--- config.mk ---
export PLATFORM = asap7
export DESIGN_NAME = strhw_block_feeder
export DESIGN_NICKNAME = d
export VERILOG_FILES = /design/src/rtl/strhw_common_types_pkg.sv /design/src/rtl/strhw_block_feeder_word_packer.sv /design/src/rtl/strhw_block_feeder.sv
export SDC_FILE = /design/constraint.sdc
export NUM_CORES = 2
export LEC_CHECK = 0
export BUFFER_PORTS_ARGS = -buffer_cell BUFx2_ASAP7_75t_R
export CAP_MARGIN = 20
export CELL_PAD_IN_SITES_DETAIL_PLACEMENT = 0
export CELL_PAD_IN_SITES_GLOBAL_PLACEMENT = 1
export CORE_AREA = 1 1 55.3 55.5
export CORNER = BC
export DETAILED_ROUTE_END_ITERATION = 10
export DIE_AREA = 0 0 56.3 56.5
export GPL_TIMING_DRIVEN = 0
export PLACE_DENSITY = 0.61
export SLEW_MARGIN = 20
export SYNTH_ARGS = -nofsm -noshare
export SYNTH_HDL_FRONTEND = slang
export SYNTH_SLANG_ARGS = --single-unit
--- constraint.sdc ---
# times in ps, capacitances in fF
create_clock -name clk_i -period 208 [get_ports clk_i]
set_clock_uncertainty 5 [all_clocks]
set_input_delay 41.6 -clock clk_i [delete_from_list [all_inputs] [get_ports clk_i]]
set_output_delay 41.6 -clock clk_i [all_outputs]
set_load 5 [all_outputs]
--- src/rtl/strhw_common_types_pkg.sv ---
// Shared types for the strhw hash datapath: control-logic state, wide block/hash
// words, block geometry and the last-word byte mask.
package strhw_common_types;

  typedef enum logic [1:0] {
    CLEAR = 2'd0,
    BUSY  = 2'd1,
    READY = 2'd2,
    DONE  = 2'd3
  } state_t;

  typedef logic [511:0] uint512;
  typedef logic [6:0]   uint7;

  localparam int unsigned BLOCK_BYTES     = 64;
  localparam int unsigned WORDS_PER_BLOCK = 8;
  localparam int unsigned WORD_BYTES      = 8;

  // Keeps bytes [nbytes-1:0] of a word and zeroes the rest.
  function automatic logic [63:0] mask_bytes(input logic [63:0] word, input logic [3:0] nbytes);
    logic [63:0] m;
    m = '0;
    for (int unsigned b = 0; b < WORD_BYTES; b++) begin
      if (4'(b) < nbytes) m[8*b +: 8] = word[8*b +: 8];
    end
    return m;
  endfunction

endpackage

--- src/rtl/strhw_block_feeder_word_packer.sv ---
// Writes one byte-masked 64-bit word into its slot of the 512-bit block buffer,
// optionally starting from an all-zero buffer.
module strhw_word_packer
  import strhw_common_types::*;
(
  input  uint512      buf_i,
  input  logic        clear_i,
  input  logic        wr_i,
  input  logic [2:0]  idx_i,
  input  logic [63:0] data_i,
  input  logic [3:0]  bytes_i,
  output uint512      buf_o
);

  always_comb begin
    buf_o = clear_i ? '0 : buf_i;
    for (int unsigned k = 0; k < WORDS_PER_BLOCK; k++) begin
      if (wr_i && (idx_i == 3'(k))) buf_o[64*k +: 64] = mask_bytes(data_i, bytes_i);
    end
  end

endmodule

--- src/rtl/strhw_block_feeder.sv ---
// Packs a 64-bit word stream into 512-bit blocks, hands each block to the control
// logic over the trigger/state handshake and holds the finished hash for the host.
module strhw_block_feeder
  import strhw_common_types::*;
(
  input  logic        clk_i,
  input  logic        rst_i,
  input  logic        s_valid_i,
  output logic        s_ready_o,
  input  logic [63:0] s_data_i,
  input  logic        s_last_i,
  input  logic [3:0]  s_bytes_i,
  input  logic        hash_size_i,
  output logic        ctl_trg_o,
  input  state_t      ctl_state_i,
  output uint512      ctl_block_o,
  output uint7        ctl_block_size_o,
  output logic        ctl_hash_size_o,
  input  uint512      ctl_hash_i,
  output uint512      hash_o,
  output logic        hash_valid_o,
  input  logic        hash_ready_i
);

  typedef enum logic [2:0] {
    S_IDLE,
    S_FILL,
    S_ISSUE,
    S_WAIT,
    S_RESULT
  } fstate_e;

  fstate_e     state_q, state_d;
  logic [2:0]  wc_q, wc_d;
  uint512      buf_q, buf_d;
  uint7        bsize_q, bsize_d;
  logic        hsize_q, hsize_d;
  logic        pad_q, pad_d;
  logic        trg_q, trg_d;
  logic        ready_q, ready_d;
  uint512      hash_q, hash_d;
  logic        hvalid_q, hvalid_d;

  logic        accept;
  logic        buf_clear;
  logic [3:0]  nbytes;
  uint7        fill_bytes;

  assign accept     = s_valid_i && ready_q;
  assign nbytes     = !s_last_i ? 4'd8 : ((s_bytes_i > 4'd8) ? 4'd8 : s_bytes_i);
  assign fill_bytes = {1'b0, wc_q, 3'b000} + {3'b000, nbytes};

  strhw_word_packer u_packer (
    .buf_i   (buf_q),
    .clear_i (buf_clear),
    .wr_i    (accept),
    .idx_i   (wc_q),
    .data_i  (s_data_i),
    .bytes_i (nbytes),
    .buf_o   (buf_d)
  );

  always_comb begin
    state_d   = state_q;
    wc_d      = wc_q;
    bsize_d   = bsize_q;
    hsize_d   = hsize_q;
    pad_d     = pad_q;
    hash_d    = hash_q;
    buf_clear = 1'b0;
    unique case (state_q)
      S_IDLE, S_FILL: begin
        if (accept) begin
          if (state_q == S_IDLE) hsize_d = hash_size_i;
          if (s_last_i || (wc_q == 3'd7)) begin
            state_d = S_ISSUE;
            wc_d    = '0;
            bsize_d = fill_bytes;
            pad_d   = s_last_i && (fill_bytes == 7'(BLOCK_BYTES));
          end else begin
            state_d = S_FILL;
            wc_d    = wc_q + 3'd1;
          end
        end
      end
      S_ISSUE: begin
        // Only a BUSY seen while our own trigger is up acknowledges this block.
        if (trg_q && (ctl_state_i == BUSY)) state_d = S_WAIT;
      end
      S_WAIT: begin
        if (ctl_state_i == READY) begin
          buf_clear = 1'b1;
          wc_d      = '0;
          if (pad_q) begin
            state_d = S_ISSUE;
            bsize_d = '0;
            pad_d   = 1'b0;
          end else begin
            state_d = S_FILL;
          end
        end else if (ctl_state_i == DONE) begin
          buf_clear = 1'b1;
          hash_d    = ctl_hash_i;
          state_d   = S_RESULT;
        end
      end
      S_RESULT: begin
        if (hash_ready_i) state_d = S_IDLE;
      end
      default: state_d = S_IDLE;
    endcase
    trg_d    = (state_d == S_ISSUE) && (ctl_state_i != BUSY);
    ready_d  = (state_d == S_IDLE) || (state_d == S_FILL);
    hvalid_d = (state_d == S_RESULT);
  end

  always_ff @(posedge clk_i) begin
    if (rst_i) begin
      state_q  <= S_IDLE;
      wc_q     <= '0;
      buf_q    <= '0;
      bsize_q  <= '0;
      hsize_q  <= 1'b0;
      pad_q    <= 1'b0;
      trg_q    <= 1'b0;
      ready_q  <= 1'b0;
      hash_q   <= '0;
      hvalid_q <= 1'b0;
    end else begin
      state_q  <= state_d;
      wc_q     <= wc_d;
      buf_q    <= buf_d;
      bsize_q  <= bsize_d;
      hsize_q  <= hsize_d;
      pad_q    <= pad_d;
      trg_q    <= trg_d;
      ready_q  <= ready_d;
      hash_q   <= hash_d;
      hvalid_q <= hvalid_d;
    end
  end

  assign s_ready_o        = ready_q;
  assign ctl_trg_o        = trg_q;
  assign ctl_block_o      = buf_q;
  assign ctl_block_size_o = bsize_q;
  assign ctl_hash_size_o  = hsize_q;
  assign hash_o           = hash_q;
  assign hash_valid_o     = hvalid_q;

endmodule

# Word level (Yosys, flattened, before mapping)

Cells that the tools add are included.

Bits in registers: 1042
Input port bits: 588
Output and inout port bits: 1035
Logic and storage cells: 127

Add/sub/neg operators: 2
Magnitude comparators: 9
Equality and inequality tests: 23
Mux-type cells: 43
Bitwise gates (word level): 1
Reductions and logical operators: 32

Operator list:

| cell                                                      | number |
|---|---|
| 2-to-1 mux 512 bit                                        | 1 |
| 2-to-1 mux 64 bit                                         | 8 |
| 2-to-1 mux 8 bit                                          | 8 |
| 2-to-1 mux 7 bit                                          | 4 |
| 2-to-1 mux 3 bit                                          | 8 |
| equality test 3 bit, second input constant                | 6 |
| nonzero test 2 bit                                        | 9 |
| less-than comparator 3 x 4 -> 1 bit, first input constant | 4 |
| equality test 3 x 2 -> 1 bit, second input constant       | 5 |
| one-hot mux 7 bit (2 select lines)                        | 1 |
| logical AND 1 bit                                         | 12 |
| one-hot mux 3 bit (4 select lines)                        | 1 |
| equality test 3 x 1 -> 1 bit, second input constant       | 3 |
| logical NOT 3 bit                                         | 3 |
| AND reduction 3 bit                                       | 3 |
| less-than comparator 1 x 4 -> 1 bit, first input constant | 2 |
| less-than comparator 2 x 4 -> 1 bit, first input constant | 2 |
| 2-to-1 mux 4 bit                                          | 2 |
| adder 6 x 4 -> 7 bit                                      | 1 |
| equality test 7 bit, second input constant                | 1 |
| 2-to-1 mux 1 bit                                          | 6 |
| inequality test 2 bit, second input constant              | 3 |
| one-hot mux 3 bit (2 select lines)                        | 1 |
| AND reduction 5 bit                                       | 1 |
| other kinds (11)                                          | 15 |

# Depth between registers and ports, before layout

Depth after elaboration: 9
Gate-level depth with buffers: 8
Depth with buffers taken out: 5

# Modules after synthesis

From an unflattened synthesis, not the netlist that was laid out.

Cell total of the unflattened synthesis: 5218
Area, all modules: 640.849 µm²

Modules (own cells, without submodules):

| module             | times used | cells each | area each (µm²) |
|---|---|---|---|
| strhw_block_feeder | 1          | 3924       | 524.209 |
| strhw_word_packer  | 1          | 1294       | 116.640 |

# Least setup slack after synthesis

OpenSTA, ideal clock, no wires.

Path type: reg2reg
Start: register state_q[0]
End: register pad_q
Arrival: 190.5 ps
Required time: 187.9 ps
Setup slack: -2.6 ps
Stages on the path, launching flop included: 8
Path buffers: 2
Period minus slack after synthesis: 210.6 ps
Cells stage by stage: DFFHQNx1 INVx2 AND4x1 BUFx3 BUFx3 AO21x2 AND5x1 OA21x2

Longest elaborated chain between the ends: 4
Elaborated cells between the ends (all ways): 10
Classes of those cells: eq/ne: 5; mux: 1; reduce/logical: 4

Ends and longest elaborated chain:

| what                                                                     | line                      | RTL |
|---|---|---|
| from (decl)                                                              | strhw_block_feeder.sv:33  | `fstate_e state_q, state_d;` |
| from (signal assigned)                                                   | strhw_block_feeder.sv:130 | `state_q <= state_d;` |
| equality test 3 x 1 -> 1 bit / logical NOT 3 bit (equally long branches) | strhw_block_feeder.sv:71  | `unique case (state_q)` |
| OR reduction 2 bit                                                       | strhw_block_feeder.sv:71  |  |
| inequality test 2 bit (no source line) (tied with other cells)           | n/a                       |  |
| AND reduction 4 bit (no source line)                                     | n/a                       |  |
| to (signal assigned)                                                     | strhw_block_feeder.sv:135 | `pad_q <= pad_d;` |
| to (decl)                                                                | strhw_block_feeder.sv:38  | `logic pad_q, pad_d;` |

Several ways; a longest one is shown, not always the timed one.
A chain may end at the register's enable or synchronous reset.

# Worst setup path in the final report

Start: register state_q[0]
End: register hash_q[87] (netlist: hash_o[87])

Longest elaborated chain between the ends: 2

Ends and longest elaborated chain:

| what                                 | line                      | RTL |
|---|---|---|
| equality test 3 x 2 -> 1 bit         | strhw_block_feeder.sv:71  |  |
| AND reduction 3 bit (no source line) | n/a                       |  |
| to (signal assigned)                 | strhw_block_feeder.sv:138 | `hash_q <= hash_d;` |
| to (decl)                            | strhw_block_feeder.sv:41  | `uint512 hash_q, hash_d;` |

No other way between the ends.

==> results <==
- In this run the remaining antenna-violating nets after routing total 0.
- The largest fanout on the critical path is 7.
- In this run the cell area measured after placement is about 800 µm².
- The area of all placed cells without fillers is roughly 0.001 mm².
- Yosys attributes the largest share of cell area to DFFHQNx1_ASAP7_75t_R, OA211x2_ASAP7_75t_R, INVx1_ASAP7_75t_R, OR3x1_ASAP7_75t_R, AO21x1_ASAP7_75t_R.
- The biggest area consumer among synthesized cells is DFFHQNx1_ASAP7_75t_R.
- The signal arrival time at the worst endpoint is 313 ps.
- Synthesis produced a netlist whose cell count is 5,345.
- The worst hold margin is between 4 and 5 ps.
- The delay of the slowest cell on the worst path is 46 ps.
- The area used by multi-input combinational logic is roughly 270 µm².
- The worst setup slack for register-to-register paths is -33 ps.
- The kind of path behind the tightest hold check is primary input to flop.
- The post-layout instance count excluding filler cells is 9,943.
- The portion of synthesized cell area occupied by the leading cell type is 0.462.
- STA classifies the critical path startpoint as a flop.
- Setup repair after global routing could not meet its margin everywhere.
- STA puts the critical path data required time at 281 ps.
- The per-cell via count in the routed design is between 7 and 8.
- The critical path is of the flop to flop type.
- The number of global-route vias before repair came to 59.5k.
- The final critical-path share of the clock period is 1.16.
- The worst setup path is captured at a flop.
- The floorplan has roughly 200 rows.
- In this run the cell area of the synthesized design comes to 657 µm².
- The number of setup violations in the final report is between 1k and 1.5k.
- At the pin with the least slew margin, the transition time is 91.3 ps.
- The total CTS buffers is just over 60.
- The clock transition time at the flip-flop clock pins of the worst setup and hold paths is 22 ps.
- The adder-cell area share of the yosys netlist is 0.
- The DRC marker count from the first detailed-route iteration is 1,360.
- The simple-gate portion of the synthesized area is 0.164.
- The final setup slack of the worst path is -32.7 ps.
- The chip height is around 57 µm.
- The final number of hold-violating endpoints is 0.
- The Yosys warning count is 1.
- The max-slew violation total from the final report was 0.
- The first TritonRoute pass finished after 4 iterations.
- After detailed placement, the design holds a cell count of between 7k and 8k.
- The highest-delay cell along the critical path is DFFHQNx2_ASAP7_75t_R.
- The number of top-level pins is approximately 1.6k.
- Of the cells placed in the final design, the portion with a size suffix greater than 1 is 0.567.
- The first global-routing pass estimated roughly 46 mm of wire.
- The starting density of the core is 0.223.
- The floorplan step defined a die boundary enclosing around 0.0032 mm².
- The area of the placeable core is a little under 0.003 mm².
- The flow ran to the end, but the final reports show violations.
- For this design the static power due to leakage is about 0.74 µW.
- After detailed routing, the wire length on M2 is about 11 mm.
- Across the run, the number of max-cap violations was 0.
- The maximum frequency from static timing analysis is 4150 MHz.
- The filler cells instantiated in the layout total ~14k.
- The number of nets in the synthesized netlist is between 5k and 6k.
- The critical path's most frequent cell is BUFx12f_ASAP7_75t_R.
- Entering global routing, the biggest net connects 25 pins.
- The ratio of total power to cell area is ~17,000 mW/mm².
- The post-synthesis area per instance is approximately 0.12 µm².
- The HPWL after detailed placement is 28.6 mm.
- The routed wire length per instance is roughly 3.7 µm.
- The number of clock sinks is 1,041.
- After detailed routing, the M3 layer carries 17.2 mm of wire.
- The total wire length after detailed routing is around 37 mm.
- The main combinational cell family by area after synthesis is compound AO/OA/AOI/OAI gates.
- After detailed routing, the number of remaining DRC violations is 0.
- The largest buffer count on any clock path is 3.
- From left edge to right edge, the die measures about 56 µm.
- Traced cell by cell, the critical path runs through INVx2 > AND4x1 > BUFx6f > NAND2x2 > BUFx12f > BUFx12f > BUFx12f > BUFx12f > BUFx6f > OA211x2.
- The total design power is approximately 18,000 µW.
- The worst-case IR drop observed on VDD is 13.5 mV.
- Summing all flip-flop and latch instances after layout gives 304 µm².
- In this run the tool buffered the top-level ports with roughly 1.6k buffer cells.
- The post-synthesis register bit count is 1,041.
- The synthesized-area fraction occupied by xor and xnor cells is 0.000488.
- The final reports fail on setup timing.
- In this run the tightest slew margin relative to its limit is 0.715.
- The clock reaches the later pin of the worst-skew pair after a little over 80 ps.
- TritonCTS built the clock tree.
- The net count of the finished layout is 9,877.
- The via count of the routed design is 70.7k.
- The area growth from synthesis to layout is 55.2%.
- The clock tree root buffer cell is BUFx16f_ASAP7_75t_R.
- The leftover overflow at the end of global routing is 0.
- The minimum period implied by the final worst setup slack is approximately 240 ps.
- The routed design uses a little over 5 mm of M4 wire.
- In this run, distinct cell masters in the synthesized netlist total 32.
- The count of antenna diodes in the layout is 0.
- The global-route total usage across every layer is 0.127.
- CTS built an H-tree with a depth of 2.
- Of the synthesized area, sequential elements account for 0.462.
- Routability-driven placement finished with a final weighted congestion of around 0.64.
- The area fraction in compound gates after synthesis came to 0.250.
==> cell families after synthesis <==
family | count (synthesis)
XOR/XNOR | 2
flip-flops | 1041
AO/OA/AOI/OAI | 1562
AND/OR/NAND/NOR | 1219
buffers and inverters | 1521
==> power by group <==
group | switching (µW) | total [µW] | leakage (µW) | internal (µW)
combinational | 1060 | 2190 | 0.530 | 1130
clock | 3120 | 7790 | 0.0344 | 4670
sequential | 25.7 | 7630 | 0.172 | 7600
==> worst paths after layout <==
| path | startpoint | end | cells after the start |
|---|---|---|---|
| hold / removal | ctl_hash_i[288] | hash_o[288]$_SDFFE_PP0P_ | 5 |
| setup / recovery | state_q[0]$_SDFF_PP0_ | hash_o[87]$_SDFFE_PP0P_ | 10 |
| setup reg to reg | state_q[0]$_SDFF_PP0_ | hash_o[87]$_SDFFE_PP0P_ | 10 |
| hold reg to reg | ctl_block_size_o[3]$_SDFFE_PP0P_ | ctl_block_size_o[3]$_SDFFE_PP0P_ | 1 |
==> Yosys cell counts, drive strengths merged <==
master / count
AND2: 70
AND3: 7
AND4: 11
AND5: 2
AO21: 520
AOI21: 322
AOI22: 1
AOI221: 1
BUF: 475
DFFHQN: 1041
INV: 1046
NAND2: 393
NAND3: 1
NOR2: 202
NOR3: 1
OA21: 200
OA211: 514
OAI22: 4
OR2: 2
OR3: 522
OR4: 5
OR5: 3
XNOR2: 2
==> worst max-delay path, delay by kind of cell, from the launching register on <==
family | cells | cell delay, ps
AND/OR/NAND/NOR | 2 | 35
buffers and inverters | 7 | 106
AO/OA/AOI/OAI | 1 | 22
flip-flops | 1 | 46
==> metal layers <==
| layer | up-vias | global-route usage | share of wire |
|---|---|---|---|
| M3 | 6117 | 0.258 | 0.47 |
| M5 | 36 | 0.0529 | 0.072 |
| M7 | - | 0.000275 | 0.000055 |
| M6 | 16 | 0.00549 | 0.0045 |
| M2 | 38200 | 0.248 | 0.31 |
| M4 | 1239 | 0.0602 | 0.14 |
| M1 | 25100 | - | - |
==> registers in the layout, summed over array words and instances (netlist names) <==
signal	cells
ctl_block_o	512
ctl_block_size_o	7
ctl_hash_size_o	1
ctl_trg_o	1
hash_o	512
pad_q	1
s_ready_o	1
state_q	3
wc_q	3
==> what timing repair did <==
| action | CTS | global route |
|---|---|---|
| endpoints found under the setup margin | 2069 | 2007 |
| pin swaps | 146 | 40 |
| setup buffers | 33 | 22 |
| resized for setup | 466 | 175 |
| endpoints found under the hold margin | 1041 | 403 |
| cloned | 43 | 15 |
| hold buffers | 1554 | 603 |
==> layout by cell type, fill, tap and decap left out, types with 2 or more instances in the layout <==
master,instances
AND2x2_ASAP7_75t_R,70
AND3x1_ASAP7_75t_R,7
AND4x1_ASAP7_75t_R,8
AND4x2_ASAP7_75t_R,3
AND5x1_ASAP7_75t_R,2
AO21x1_ASAP7_75t_R,519
AOI21x1_ASAP7_75t_R,322
BUFx12_ASAP7_75t_R,10
BUFx12f_ASAP7_75t_R,93
BUFx16f_ASAP7_75t_R,5
BUFx2_ASAP7_75t_R,4056
BUFx24_ASAP7_75t_R,60
BUFx3_ASAP7_75t_R,94
BUFx4_ASAP7_75t_R,15
BUFx4f_ASAP7_75t_R,29
BUFx6f_ASAP7_75t_R,88
CKINVDCx12_ASAP7_75t_R,2
CKINVDCx5p33_ASAP7_75t_R,2
CKINVDCx8_ASAP7_75t_R,2
DFFHQNx1_ASAP7_75t_R,1038
DFFHQNx2_ASAP7_75t_R,3
INVx1_ASAP7_75t_R,1018
INVx2_ASAP7_75t_R,27
INVx3_ASAP7_75t_R,6
INVx5_ASAP7_75t_R,2
INVx6_ASAP7_75t_R,2
NAND2x1_ASAP7_75t_R,392
NOR2x1_ASAP7_75t_R,201
OA211x2_ASAP7_75t_R,514
OA21x2_ASAP7_75t_R,200
OAI22x1_ASAP7_75t_R,4
OR2x2_ASAP7_75t_R,2
OR3x1_ASAP7_75t_R,521
OR4x1_ASAP7_75t_R,5
OR5x1_ASAP7_75t_R,3
XNOR2x2_ASAP7_75t_R,2
==> layout make-up <==
type	count	area share
Clock inverter	18	0.00363
Clock buffer	94	0.0313
Inverter	1046	0.0453
Timing Repair Buffer	3886	0.290
Multi-Input combinational cell	2783	0.267
Tap cell	605	0.0173
Sequential cell	1041	0.298
Buffer	470	0.0473
==> through the flow <==
stage	TNS (ps)	setup slack (ps)	util
3_5_place_dp	-60990	-83.6	0.269
2_1_floorplan	0	0.622	-
5_1_grt	-31451	-40.0	0.346
4_1_cts	-28570	-28.6	0.328
3_3_place_gp	-59512	-81.4	0.269
6_report	-18606	-32.7	0.346
No activity file was read; power rests on OpenSTA's default activity.
